$ cat src/rtl/uart_arb_pkg.sv
// Shared types and helpers for the UART transmit arbiter and its round-robin picker.
package uart_arb_pkg;

  typedef enum logic [2:0] {
    StIdle,
    StLoad,
    StWaitAccept,
    StWaitDone,
    StRelease
  } arb_state_t;

  localparam int unsigned DefAcceptTimeout = 4096;
  localparam int unsigned DefMaxRetry      = 2;
  localparam int unsigned MaxReq           = 8;
  localparam int unsigned MaxIdxW          = 3;

  function automatic logic [MaxReq-1:0] onehot(input logic [MaxIdxW-1:0] idx);
    return MaxReq'(1) << idx;
  endfunction

endpackage

$ cat src/rtl/rr_pick.sv
// Combinational round-robin picker: lowest requesting index at or after ptr_i, wrapping.
module rr_pick #(
  parameter int unsigned NReq = 4,
  localparam int unsigned IdxW = $clog2(NReq)
) (
  input  logic [NReq-1:0] req_i,
  input  logic [IdxW-1:0] ptr_i,
  output logic [IdxW-1:0] idx_o,
  output logic            valid_o
);

  logic [IdxW:0]   sum;
  logic [IdxW-1:0] cand;

  always_comb begin
    idx_o   = '0;
    valid_o = 1'b0;
    sum     = '0;
    cand    = '0;
    for (int unsigned k = 0; k < NReq; k++) begin
      sum = {1'b0, ptr_i} + (IdxW+1)'(k);
      // Explicit wrap so non-power-of-two NReq never indexes past the last requester.
      if (sum >= (IdxW+1)'(NReq)) begin
        sum = sum - (IdxW+1)'(NReq);
      end
      cand = sum[IdxW-1:0];
      if (!valid_o && req_i[cand]) begin
        valid_o = 1'b1;
        idx_o   = cand;
      end
    end
  end

endmodule

$ cat src/rtl/uart_tx_arbiter.sv
// Shares one byte-wide UART transmitter between NReq requesters, granting whole messages
// round-robin and handshaking each byte via xmit_go_o / synchronised tx_empty_i.
module uart_tx_arbiter
  import uart_arb_pkg::*;
#(
  parameter int unsigned NReq          = 4,
  parameter int unsigned AcceptTimeout = DefAcceptTimeout,
  parameter int unsigned MaxRetry      = DefMaxRetry
) (
  input  logic              clk_i,
  input  logic              rst_ni,
  input  logic [NReq-1:0]   req_i,
  input  logic [8*NReq-1:0] data_i,
  input  logic [NReq-1:0]   last_i,
  output logic [NReq-1:0]   ack_o,
  input  logic              tx_empty_i,
  output logic              xmit_go_o,
  output logic [7:0]        tx_data_o,
  output logic [NReq-1:0]   grant_o,
  output logic              busy_o,
  output logic              fault_o
);

  localparam int unsigned IdxW   = $clog2(NReq);
  localparam int unsigned CntW   = $clog2(AcceptTimeout);
  localparam int unsigned RetryW = $clog2(MaxRetry + 2);

  arb_state_t        state_q;
  logic [1:0]        sync_q;
  logic              txe;
  logic [IdxW-1:0]   owner_q;
  logic [IdxW-1:0]   ptr_q;
  logic [CntW-1:0]   cnt_q;
  logic [RetryW-1:0] retry_q;
  logic              last_q;
  logic [7:0]        tx_data_q;
  logic              xmit_q;
  logic [NReq-1:0]   ack_q;
  logic [NReq-1:0]   grant_q;
  logic              fault_q;

  logic [IdxW-1:0]   pick_idx;
  logic              pick_valid;
  logic [7:0]        data_arr [NReq];

  assign txe = sync_q[1];

  always_comb begin
    for (int i = 0; i < NReq; i++) begin
      data_arr[i] = data_i[8*i +: 8];
    end
  end

  rr_pick #(
    .NReq (NReq)
  ) u_pick (
    .req_i   (req_i),
    .ptr_i   (ptr_q),
    .idx_o   (pick_idx),
    .valid_o (pick_valid)
  );

  always_ff @(posedge clk_i or negedge rst_ni) begin
    if (!rst_ni) begin
      state_q   <= StIdle;
      sync_q    <= '0;
      owner_q   <= '0;
      ptr_q     <= '0;
      cnt_q     <= '0;
      retry_q   <= '0;
      last_q    <= 1'b0;
      tx_data_q <= '0;
      xmit_q    <= 1'b0;
      ack_q     <= '0;
      grant_q   <= '0;
      fault_q   <= 1'b0;
    end else begin
      sync_q <= {sync_q[0], tx_empty_i};
      ack_q  <= '0;
      unique case (state_q)
        StIdle: begin
          if (pick_valid) begin
            owner_q <= pick_idx;
            grant_q <= NReq'(onehot(MaxIdxW'(pick_idx)));
            state_q <= StLoad;
          end
        end
        StLoad: begin
          if (!req_i[owner_q]) begin
            state_q <= StRelease;
          end else if (txe) begin
            // A retry re-sends the byte already latched.
            if (retry_q == '0) begin
              tx_data_q <= data_arr[owner_q];
              last_q    <= last_i[owner_q];
            end
            xmit_q  <= 1'b1;
            cnt_q   <= '0;
            state_q <= StWaitAccept;
          end
        end
        StWaitAccept: begin
          if (!txe) begin
            xmit_q  <= 1'b0;
            ack_q   <= grant_q;
            state_q <= StWaitDone;
          end else if (cnt_q == CntW'(AcceptTimeout - 1)) begin
            xmit_q <= 1'b0;
            if (retry_q == RetryW'(MaxRetry)) begin
              fault_q <= 1'b1;
              state_q <= StRelease;
            end else begin
              retry_q <= retry_q + 1'b1;
              state_q <= StLoad;
            end
          end else begin
            cnt_q <= cnt_q + 1'b1;
          end
        end
        StWaitDone: begin
          if (txe) begin
            if (last_q || !req_i[owner_q]) begin
              state_q <= StRelease;
            end else begin
              retry_q <= '0;
              state_q <= StLoad;
            end
          end
        end
        StRelease: begin
          grant_q <= '0;
          ptr_q   <= (owner_q == IdxW'(NReq - 1)) ? '0 : owner_q + 1'b1;
          retry_q <= '0;
          state_q <= StIdle;
        end
        default: state_q <= StIdle;
      endcase
    end
  end

  assign ack_o     = ack_q;
  assign xmit_go_o = xmit_q;
  assign tx_data_o = tx_data_q;
  assign grant_o   = grant_q;
  assign busy_o    = (state_q != StIdle);
  assign fault_o   = fault_q;

endmodule
$ cat config.mk
export PLATFORM = asap7
export DESIGN_NAME = uart_tx_arbiter
export DESIGN_NICKNAME = d
export VERILOG_FILES = /design/src/rtl/uart_arb_pkg.sv /design/src/rtl/rr_pick.sv /design/src/rtl/uart_tx_arbiter.sv
export SDC_FILE = /design/constraint.sdc
export NUM_CORES = 1
export LEC_CHECK = 0
export BUFFER_PORTS_ARGS = -buffer_cell BUFx2_ASAP7_75t_R
export CORE_MARGIN = 1.2
export CORE_UTILIZATION = 55
export CORNER = TC
export CTS_CLUSTER_SIZE = 16
export DETAILED_ROUTE_END_ITERATION = 8
export GPL_TIMING_DRIVEN = 1
export PLACE_DENSITY = 0.81
export SLEW_MARGIN = 20
export SYNTH_ARGS = -nofsm -noshare
export SYNTH_HDL_FRONTEND = slang
export SYNTH_HIERARCHICAL = 1
export SYNTH_MINIMUM_KEEP_SIZE = 0
export SYNTH_SLANG_ARGS = --single-unit
$ cat constraint.sdc
# times in ps, capacitances in fF
create_clock -name clk_i -period 390 [get_ports clk_i]
set_input_delay 78 -clock clk_i [delete_from_list [all_inputs] [get_ports clk_i]]
set_output_delay 78 -clock clk_i [all_outputs]
set_load 1 [all_outputs]
==> results of run 1 <==
flip-flops by register name, summed over array words and instances (netlist names), 3 cells and up:
signal and count:
tx_data_o 8, state_q 3, grant_o 4, cnt_q 12
ack_o 4
cell usage in the layout (no fill, tap or decap), drive strengths merged, types with 7 or more instances in the layout:
cell type  synthesis  routed
DFFASRHQN         42      42
BUF               19      75
AND3              22      22
AOI211            11      11
AO32               7       7
NAND2             17      17
OR2               12      12
AO221             10      10
TIEHI              1      42
OA211             11      11
AND2               8       8
OR3               16      16
AO21              24      24
INV               61      64
OAI21             13      13
routing by layer:
metal,up-vias,GRT usage,share of wire
M7,-,0,0
M6,0,0,0
M5,0,0.0254,0.031
M4,33,0.0386,0.13
M3,220,0.164,0.51
M2,1713,0.168,0.34
M1,1244,-,-
stage by stage:
stage,setup WS [ps],utilization,total power [uW],instance area [um2],hold slack [ps]
after floorplan,79.4,-,469,42.7,46.6
after global placement,68.1,0.674,514,48.1,47.1
after detailed placement,63.1,0.674,519,48.1,47.6
after CTS,56.4,0.682,578,48.7,13.1
after global routing,46.1,0.682,603,48.7,9.57
final,54.9,0.682,578,48.7,13.4
worst max path at each step:
stage,startpoint,endpoint,depth (start not counted)
final,cnt_q[0],cnt_q[3],5
after global placement,cnt_q[0],cnt_q[2],5
after floorplan,cnt_q[0],cnt_q[5],7
after global routing,cnt_q[0],cnt_q[2],5
after detailed placement,cnt_q[0],cnt_q[2],5
after CTS,cnt_q[0],cnt_q[2],5
cells in the mapped netlist:
cell type | count | area [um2]
NOR3x1 | 1 | 0.160
AOI21x1 | 3 | 0.350
DFFASRHQNx1 | 42 | 15.9
OA211x2 | 11 | 1.28
OR3x2 | 1 | 0.102
BUFx6f | 3 | 0.437
NAND2x1 | 17 | 1.49
OR5x1 | 2 | 0.233
AOI221x1 | 2 | 0.408
BUFx2 | 12 | 0.875
BUFx3 | 4 | 0.350
AO22x1 | 1 | 0.131
AND5x1 | 1 | 0.117
TIEHIx1 | 1 | 0.0437
OR2x2 | 12 | 1.05
OA21x2 | 6 | 0.612
AND3x1 | 22 | 1.92
AND4x1 | 6 | 0.612
AOI211x1 | 11 | 1.92
AO21x1 | 23 | 2.01
NAND3x1 | 1 | 0.160
OA31x2 | 1 | 0.219
INVx1 | 61 | 2.67
AO21x2 | 1 | 0.102
AO32x1 | 7 | 0.816
NOR2x1 | 6 | 0.525
AO221x1 | 2 | 0.292
AND2x2 | 8 | 0.700
OR4x1 | 6 | 0.612
AOI22x1 | 1 | 0.146
XOR2x2 | 1 | 0.160
AO31x2 | 1 | 0.233
OR3x1 | 15 | 1.31
AO221x2 | 8 | 1.28
XNOR2x2 | 1 | 0.160
OAI21x1 | 13 | 1.52
cell type report:
type	count	area share
Tap cell	62	0.0371
Timing Repair Buffer	70	0.107
Multi-Input combinational cell	191	0.424
Clock inverter	3	0.00509
Clock buffer	5	0.00748
Inverter	61	0.0548
Sequential cell	42	0.327
Tie cell	42	0.0377
power by group:
part           switching, uW  internal (uW)  total [uW]
Sequential              25.2            150         175
Clock                   45.4           16.7        62.2
Combinational            188            153         341
kinds of logic after synthesis:
family,Yosys count,synth area share
AND/OR/NAND/NOR,98,0.220
AO/OA/AOI/OAI,91,0.277
buffers and inverters,80,0.106
flip-flops,42,0.389
XOR/XNOR,2,0.00783
other,1,0.00107
worst max-delay path, stage by stage (launching register included):
cell         delay, ps
DFFASRHQNx1         85
OR5x1               74
OR3x2               52
AOI221x1            30
AO21x2              39
AO221x2             37
==> reports/summary.txt, run 1 <==
ANT cells = 0
Chip Width = 11.0 um
Avg Inst Size Synth = 0.130 um2
Initial Util = 0.573
GP Congestion = 0.542
Top-Level Pins = 62
First-pass GRT wire length = 1320 um
Routed wl M4 = 100 um
Total core area = 71.4 um2
Startpoint class of the critical path = flip-flop
Reg area = 15.9 um2
Nets@finish = 456
Worst r2r src = cnt_q[0]
Leak = 0.0323 uW
Placed Instances = 468
Worst-margin pin slew = 180 ps
FF+latch count, synth = 42
Die Area = 122 um2
Vias in the first global route = 3,013
Clk root buf = BUFx2
Sequential cell area fraction in the yosys report = 0.389
Std-Cell Rows = 31
Hold_buf cts = 0
Final instance count without filler cells = 476
Hold EP = sync_q[0]
Grt ovf = 0
Buffers added on ports = 61
Share of cells above drive strength 1 = 0.312
Worst Path Max Fanout = 12
CP required = 431 ps
Tcrit/Tclk final = 0.859
Final Setup Violations = 0
Antenna-violating nets left = 0
Period minus WS final = 335 ps
Pwr Density = 11,900 nW/um2
H-tree Lvls = 2
Slew Viols, Final = 0
Max VDD drop = 3.46 mV
Drt drc = 0
Worst R2R End = cnt_q[3]
Layout overhead on the synthesized area = 19.0%
R2R Setup Slk = 55 ps
WL M2 = 263 um
Multi-input logic area = 20.6 um2
Routed WL = 784 um
Worst slew margin = 0.437
GRT Total Usage = 0.0810
Routed M3 length = 396 um
Filler cell count = 383
Warnings from Yosys = 33
# clock sinks = 42
FMAX = 2.98 GHz
Synthesized instance count = 314
Maxcap violations = 0
WL/cell = 1.65 um
Clk Latency, worst-skew pair = 56 ps
Max clock buf depth = 2
Largest net degree at the start of global routing = 43
Clk slew on worst S/H paths = 43 ps
CTS resizes = 0
DIE HEIGHT = 11.0 um
Clock Skews = 6.02 ps
Yosys cell types = 36
Syn Std Cell Area = 40.9 um2
RSZ-0062 raised after global routing = false
Final hold vios = 0
CP Class = flip-flop to flip-flop
R2R depth = 5
Hold crit path type = primary input to flip-flop
Total CTS buffers = 5
Via count = 3,210
CTS tree = built
Number of DRC markers in iteration 0 = 176
Worst Setup End Kind = flip-flop
Outcome = complete, no violations
Post-CTS Setup Inserts = 0
Worst EP arrival = 376 ps
Worst hold stages = 1
Via density per instance = 6.74
Worst hold start = tx_empty_i
Final setup TNS = 0 ps
DP Wirelength = 610 um
Pre-Repair DR Iteration Count = 4
Note: power is estimated with default switching activity, not from simulation.
==> run 2: changes to the inputs <==
ABC_AREA = 1   (was default)
CELL_PAD_IN_SITES_DETAIL_PLACEMENT = 2   (was default)
CELL_PAD_IN_SITES_GLOBAL_PLACEMENT = 2   (was default)
CORE_UTILIZATION = 37   (was 55)
PLACE_DENSITY = 0.83   (was 0.81)
clock period = 370 ps   (was 390 ps; I/O delays follow)
==> run 2 against run 1 <==
- worst hold slack improved by 1.2 ps
- clock power rose by 22%
- register-to-register slack got worse by 34 ps
- largest cell class unchanged
- worst setup slack got worse by 34 ps
- cell area grew 18%
- critical path type unchanged
- routed wire length grew 29%
- non-clock buffer count fell by 3
- sequential power grew 32%
- area after synthesis increased by 21%
- combinational power increased by 63%
- fmax decreased by 4.0%
- count of clock-buffer cells in the layout is 1 higher
==> reports/summary.txt, run 2 <==
Outcome = complete, no violations
Final Setup Violations = 0 (unchanged)
Worst Setup End Kind = flip-flop
Pre-Repair DR Iteration Count = 2 (-2)
Via count = 3,373 (+5.1%)
Synthesized instance count = 385 (+23%)
Clk root buf = BUFx4
Clk slew on worst S/H paths = 25 ps (-17 ps)
FF+latch count, synth = 42 (unchanged)
GP Congestion = 0.529 (-2.3%)
Cell area after layout = 57.5 um2 (+18%)
Top-area cell type share of the netlist area = 0.322 (-0.0665)
Buffers added on ports = 61 (unchanged)
WL M2 = 401 um (+52%)
Chip Width = 14.0 um (+27%)
DP Wirelength = 832 um (+36%)
First-pass GRT wire length = 1730 um (+32%)
Slew Viols, Final = 0 (unchanged)
Highest metal used = M5
Hold crit path type = primary input to flip-flop
Drt drc = 0 (unchanged)
Avg Inst Size Synth = 0.128 um2 (-1.6%)
Number of DRC markers in iteration 0 = 51 (-71%)
FMAX = 2.86 GHz (-4.0%)
Routed WL = 1010 um (+29%)
Max clock buf depth = 2 (unchanged)
WL/cell = 1.77 um (+7.4%)
Maxcap violations = 0 (unchanged)
ANT cells = 0 (unchanged)
Worst Path Max Fanout = 11 (-1)
Syn Std Cell Area = 49.4 um2 (+21%)
Clock Skews = 3.23 ps (-2.78 ps)
Placed Instances = 562 (+20%)
Std-Cell Rows = 42 (+35%)
Top-Level Pins = 62 (unchanged)
Vias in the first global route = 3,632 (+21%)
Post-CTS Setup Inserts = 0 (unchanged)
Synth area leaders = DFFASRHQNx1 32%, NAND2x1 12%, OAI21x1 8.3%, AOI21x1 7.1%, NOR2x1 6.9%
Dpl cell area = 56.7 um2 (+18%)
CTS tree = built
Die Area = 195 um2 (+60%)
DIE HEIGHT = 14.0 um (+27%)
Period minus WS final = 349 ps (+14.1 ps)
CP Class = flip-flop to flip-flop
Worst slew margin = 0.427 (-0.0100)
Top_reg_cell synth = DFFASRHQNx1
Largest area contributor in the netlist = DFFASRHQNx1
Tcrit/Tclk final = 0.944 (+0.0846)
Sequential cell area fraction in the yosys report = 0.322 (-0.0665)
# clock sinks = 42 (unchanged)
CP required = 410 ps (-21 ps)
Yosys cell types = 36 (unchanged)
Leak = 0.0375 uW (+16%)
Clk Latency, worst-skew pair = 58 ps (about the same)
Most common cell after layout, fill and taps aside = NAND2x1
GRT Total Usage = 0.0676 (-0.0134)
Top reg by flops = cnt_q
Power after layout = 864 uW (+49%)
Initial Util = 0.379 (-0.195)
Top-count cell post-synth = NAND2x1
Max VDD drop = 3.18 mV (-8.1%)
Grt ovf = 0 (unchanged)
Total CTS buffers = 5 (unchanged)
Worst-margin pin slew = 183 ps (+3.20 ps)
Commonest cells in the netlist = 65 x NAND2x1, 50 x INVx1, 42 x DFFASRHQNx1, 39 x NOR2x1, 35 x OAI21x1
Hold_buf cts = 0 (unchanged)
Largest net degree at the start of global routing = 43 (unchanged)
Routed M3 length = 482 um (+22%)
Number of flip-flops in the largest register = 12 (unchanged)
Share of cells above drive strength 1 = 0.265 (-0.0462)
Final hold vios = 0 (unchanged)
Final instance count without filler cells = 570 (+20%)
Total core area = 130 um2 (+83%)
Pwr Density = 15,000 nW/um2 (+27%)
Final setup TNS = 0 ps (unchanged)
RSZ-0062 raised after global routing = false
H-tree Lvls = 2 (unchanged)
Warnings from Yosys = 33 (unchanged)
Async S/R FF share, synth = 1.00 (unchanged)
Routed wl M4 = 99 um (-1.0%)
Worst EP arrival = 389 ps (+13 ps)
Layout Utilization = 0.441 (-0.242)
CTS resizes = 0 (unchanged)
Commonest cells after routing, fill and taps aside = 65 x NAND2x1, 62 x BUFx2, 50 x INVx1
Startpoint class of the critical path = flip-flop
Antenna-violating nets left = 0 (unchanged)
Via density per instance = 5.92 (-12%)
Nets@finish = 528 (+16%)
Layout overhead on the synthesized area = 16.4%
-- run 2: cell families (layout without fill, tap and decap cells) --
kind of cell | Yosys count | after routing | share of synthesized area
simple gates | 167 | 167 | 0.342
compound gates | 97 | 97 | 0.223
buf+inv | 74 | 134 | 0.0977
flops | 42 | 42 | 0.322
xor+xnor | 4 | 4 | 0.0133
other cells | 1 | 42 | 0.000886
-- run 2: worst paths after layout --
check / startpoint / end / slack (ps) / cells after the start
max: ptr_q[0] / state_q[1] / 21 / 12
min: tx_empty_i / sync_q[0] / 15 / 1
max reg2reg: ptr_q[0] / state_q[1] / 21 / 12
min reg2reg: sync_q[0] / sync_q[1] / 47 / 1
max in group asynchronous: rst_ni / ptr_q[0] / 286 / 1
min in group asynchronous: rst_ni / cnt_q[10] / 49 / 1
-- run 2: power by group --
| part | switching (uW) | internal, uW | total, uW | leakage, uW |
|---|---|---|---|---|
| Clock | 46.4 | 29.6 | 76.0 | 0.000844 |
| Sequential | 49.9 | 181 | 231 | 0.00672 |
| Combinational | 346 | 211 | 557 | 0.0299 |
-- run 2: worst max-delay path: stages, from the launching register on --
cell	delay, ps
DFFASRHQNx1	67
INVx1	26
BUFx6f	32
NAND2x2	15
NAND2x2	17
NOR2x1	18
NAND2x1	34
NOR3x1	28
AOI21x1	19
NAND2x1	20
INVx1	27
NAND3x1	15
NAND2x1	12
-- run 2: area by class of cell --
type / instances / area, um2
repair buffers: 67 / 5.03
flip-flops and latches: 42 / 15.9
clock inverters: 2 / 0.160
clock buffers: 6 / 0.583
multi-input cells: 268 / 28.6
inverters: 59 / 2.92
tie cells: 42 / 1.84
well taps: 84 / 2.45
fillers: 913 / 72.9
-- run 2: routing by layer --
layer,vias to the layer above,GRT usage
M7,-,0
M6,0,0
M5,0,0.0170
M4,21,0.0342
M3,115,0.136
M2,1852,0.143
M1,1385,-
-- run 2: stage by stage --
| stage | setup WS, ps | hold WS, ps |
|---|---|---|
| after floorplan | 40.4 | 46.6 |
| after global placement | 31.1 | 48.8 |
| after detailed placement | 21.4 | 48.6 |
| after CTS | 20.4 | 12.6 |
| after global routing | 3.76 | 11.2 |
| final | 20.7 | 14.6 |
==> run 3: changes to the inputs <==
==> constraint.sdc (replaced) <==
# times in ps, capacitances in fF
create_clock -name clk_i -period 370 [get_ports clk_i]
set_input_delay 92.5 -clock clk_i [delete_from_list [all_inputs] [get_ports clk_i]]
set_output_delay 92.5 -clock clk_i [all_outputs]
set_load 1 [all_outputs]
==> run 3 against run 2 <==
- final cell count is 0.35% higher
- clock power increased by 1%
- clock skew is 0.23 ps higher
- sequential share of layout area shrank 0.084 points
- sequential power about the same
- non-clock buffer count grew 2
- first-iteration DRC count up 53%
- utilization increased by 0.13 points
- largest cell class unchanged
==> reports/summary.txt, run 3 (synthesis gave the netlist of run 2 again) <==
Outcome = complete, no violations
CP Class = flip-flop to flip-flop
Period minus WS final = 350 ps (+1.13 ps)
GRT Total Usage = 0.0677 (about the same)
Most common cell after layout, fill and taps aside = NAND2x1
# clock sinks = 42 (unchanged)
Crit path cell chain = INVx1, BUFx6f, NAND2x2, NAND2x2, NOR2x1, NAND2x1, NOR3x1, AOI21x1, NAND2x1, INVx1, NAND3x1, NAND2x1
FMAX = 2.85 GHz (-0.32%)
Clk slew on worst S/H paths = 26 ps (about the same)
Switching Fraction = 0.512 (about the same)
Slowest stage cell on the critical path = DFFASRHQNx1
Maxcap violations = 0 (unchanged)
Worst hold start = tx_empty_i
Comb pwr share = 0.646 (about the same)
Worst EP arrival = 391 ps (+2 ps)
R2R depth = 12 (unchanged)
Buffers added on ports = 61 (unchanged)
CTS tree = built
DIE HEIGHT = 14.0 um (unchanged)
Sw power = 445 uW (+0.59%)
Share of cells above drive strength 1 = 0.268 (+0.00301)
Final instance count without filler cells = 572 (+0.35%)
Worst hold stages = 1 (unchanged)
Placed Instances = 562 (unchanged)
Die Area = 195 um2 (unchanged)
Layout overhead on the synthesized area = 16.8%
Commonest cells after routing, fill and taps aside = 65 x NAND2x1, 62 x BUFx2, 50 x INVx1
Hold EP = sync_q[0]
Antenna-violating nets left = 0 (unchanged)
Slew Viols, Final = 0 (unchanged)
Leak = 0.0378 uW (+0.81%)
Routed WL = 1010 um (+0.50%)
H-tree Lvls = 2 (unchanged)
Worst Setup Slack, final = 19.6 ps (-1.13 ps)
Initial Util = 0.379 (unchanged)
Worst r2r src = ptr_q[0]
WL/cell = 1.77 um (+0.14%)
Hold_buf cts = 0 (unchanged)
Grt ovf = 0 (unchanged)
Drt drc = 0 (unchanged)
Worst Setup Slack post-DPL = 12.6 ps (-8.79 ps)
Number of flip-flops in the largest register = 12 (unchanged)
Max clock buf depth = 2 (unchanged)
Top reg by flops = cnt_q
Vias in the first global route = 3,596 (-0.99%)
Worst Setup End Kind = flip-flop
Chip Width = 14.0 um (unchanged)
Int Power = 423 uW (+0.52%)
Tcrit/Tclk final = 0.947 (+0.00304)
Final hold vios = 0 (unchanged)
GP Congestion = 0.527 (-0.49%)
Max VDD drop = 3.08 mV (-3.2%)
Std-Cell Rows = 42 (unchanged)
Via density per instance = 6.04 (+2.1%)
Max stage delay on crit path = 67 ps (about the same)
CP required = 411 ps (about the same)
Worst R2R End = state_q[1]
Power share of the clock group = 0.089 (about the same)
Total CTS buffers = 5 (unchanged)
First-pass GRT wire length = 1710 um (-1.5%)
Worst slew margin = 0.411 (-0.0153)
RSZ-0062 raised after global routing = false
Clk Latency, worst-skew pair = 59 ps (about the same)
Sequential power share = 0.265 (-0.002)
Nets@finish = 530 (+0.38%)
DP Wirelength = 821 um (-1.3%)
Clk root buf = BUFx4
R2R Setup Slk = 20 ps (about the same)
ANT cells = 0 (unchanged)
Startpoint class of the critical path = flip-flop
Final setup TNS = 0 ps (unchanged)
Final Setup Violations = 0 (unchanged)
Via count = 3,457 (+2.5%)
Worst-margin pin slew = 188 ps (+4.89 ps)
Total core area = 130 um2 (unchanged)
Most frequent cell on the critical path = NAND2x1
Worst Path Max Fanout = 11 (unchanged)
Pwr Density = 15,100 nW/um2 (+0.25%)
Top-Level Pins = 62 (unchanged)
Pre-Repair DR Iteration Count = 4 (+2)
Largest net degree at the start of global routing = 43 (unchanged)
Clock Skews = 3.46 ps (+0.227 ps)
Number of DRC markers in iteration 0 = 78 (+53%)
Hold crit path type = primary input to flip-flop
CTS resizes = 0 (unchanged)
run 3: changes by cell type in the layout (fill, tap and decap cells not counted), sizes merged:
cell  previous run  this run
BUF             73        75
run 3: final cells by class:
cell class                      count  area [um2]
Clock buffer                        6       0.583
Clock inverter                      2       0.160
Fill cell                         885        72.8
Inverter                           59        2.92
Multi-Input combinational cell    268        28.6
Sequential cell                    42        15.9
Tap cell                           84        2.45
Tie cell                           42        1.84
Timing Repair Buffer               69        5.21
run 3: worst max-delay path, delay by kind of cell (launching register included):
kind	cells	cell delay (ps)
AO/OA/AOI/OAI	1	18
AND/OR/NAND/NOR	8	160
buffers and inverters	3	84
flip-flops	1	67
run 3: worst max path at each step:
stage | depth (start not counted) | start | slack, ps | endpoint
2_1_floorplan | 12 | ptr_q[0] | 40 | state_q[0]
4_1_cts | 4 | state_q[2] | 4 | busy_o
3_3_place_gp | 11 | req_i[2] | 23 | state_q[0]
5_1_grt | 12 | ptr_q[0] | 0.2 | state_q[1]
3_5_place_dp | 11 | req_i[2] | 13 | state_q[1]
6_report | 12 | ptr_q[0] | 20 | state_q[1]
run 3: power groups by stage:
stage	registers, uW	clock network [uW]	logic [uW]
4_1_cts	233	79.2	563
5_1_grt	234	83.1	596
3_3_place_gp	234	0	553
6_report	230	77.0	561
2_1_floorplan	220	0	513
3_5_place_dp	236	0	561
run 3: through the flow:
step                      area, um2  hold WS, ps  total power, uW   util
final                          57.7         32.6              868  0.442
after global routing           57.7         26.9              914  0.442
after CTS                      57.5         29.7              874  0.441
after detailed placement       56.7         48.8              797  0.435
after global placement         56.7         49.0              787  0.435
after floorplan                51.2         46.6              733      -
run 3: layer usage:
| metal | up-vias | routed length (um) | global-route usage |
|---|---|---|---|
| M4 | 21 | 96 | 0.0395 |
| M3 | 106 | 475 | 0.134 |
| M5 | 0 | 22 | 0.0170 |
| M7 | - | 0 | 0 |
| M1 | 1390 | - | - |
| M2 | 1940 | 418 | 0.141 |
| M6 | 0 | 0 | 0 |
run 3: what timing repair did:
item	CTS	global route
setup endpoints to repair	0	1
hold endpoints to repair	0	0
setup buffers	0	2
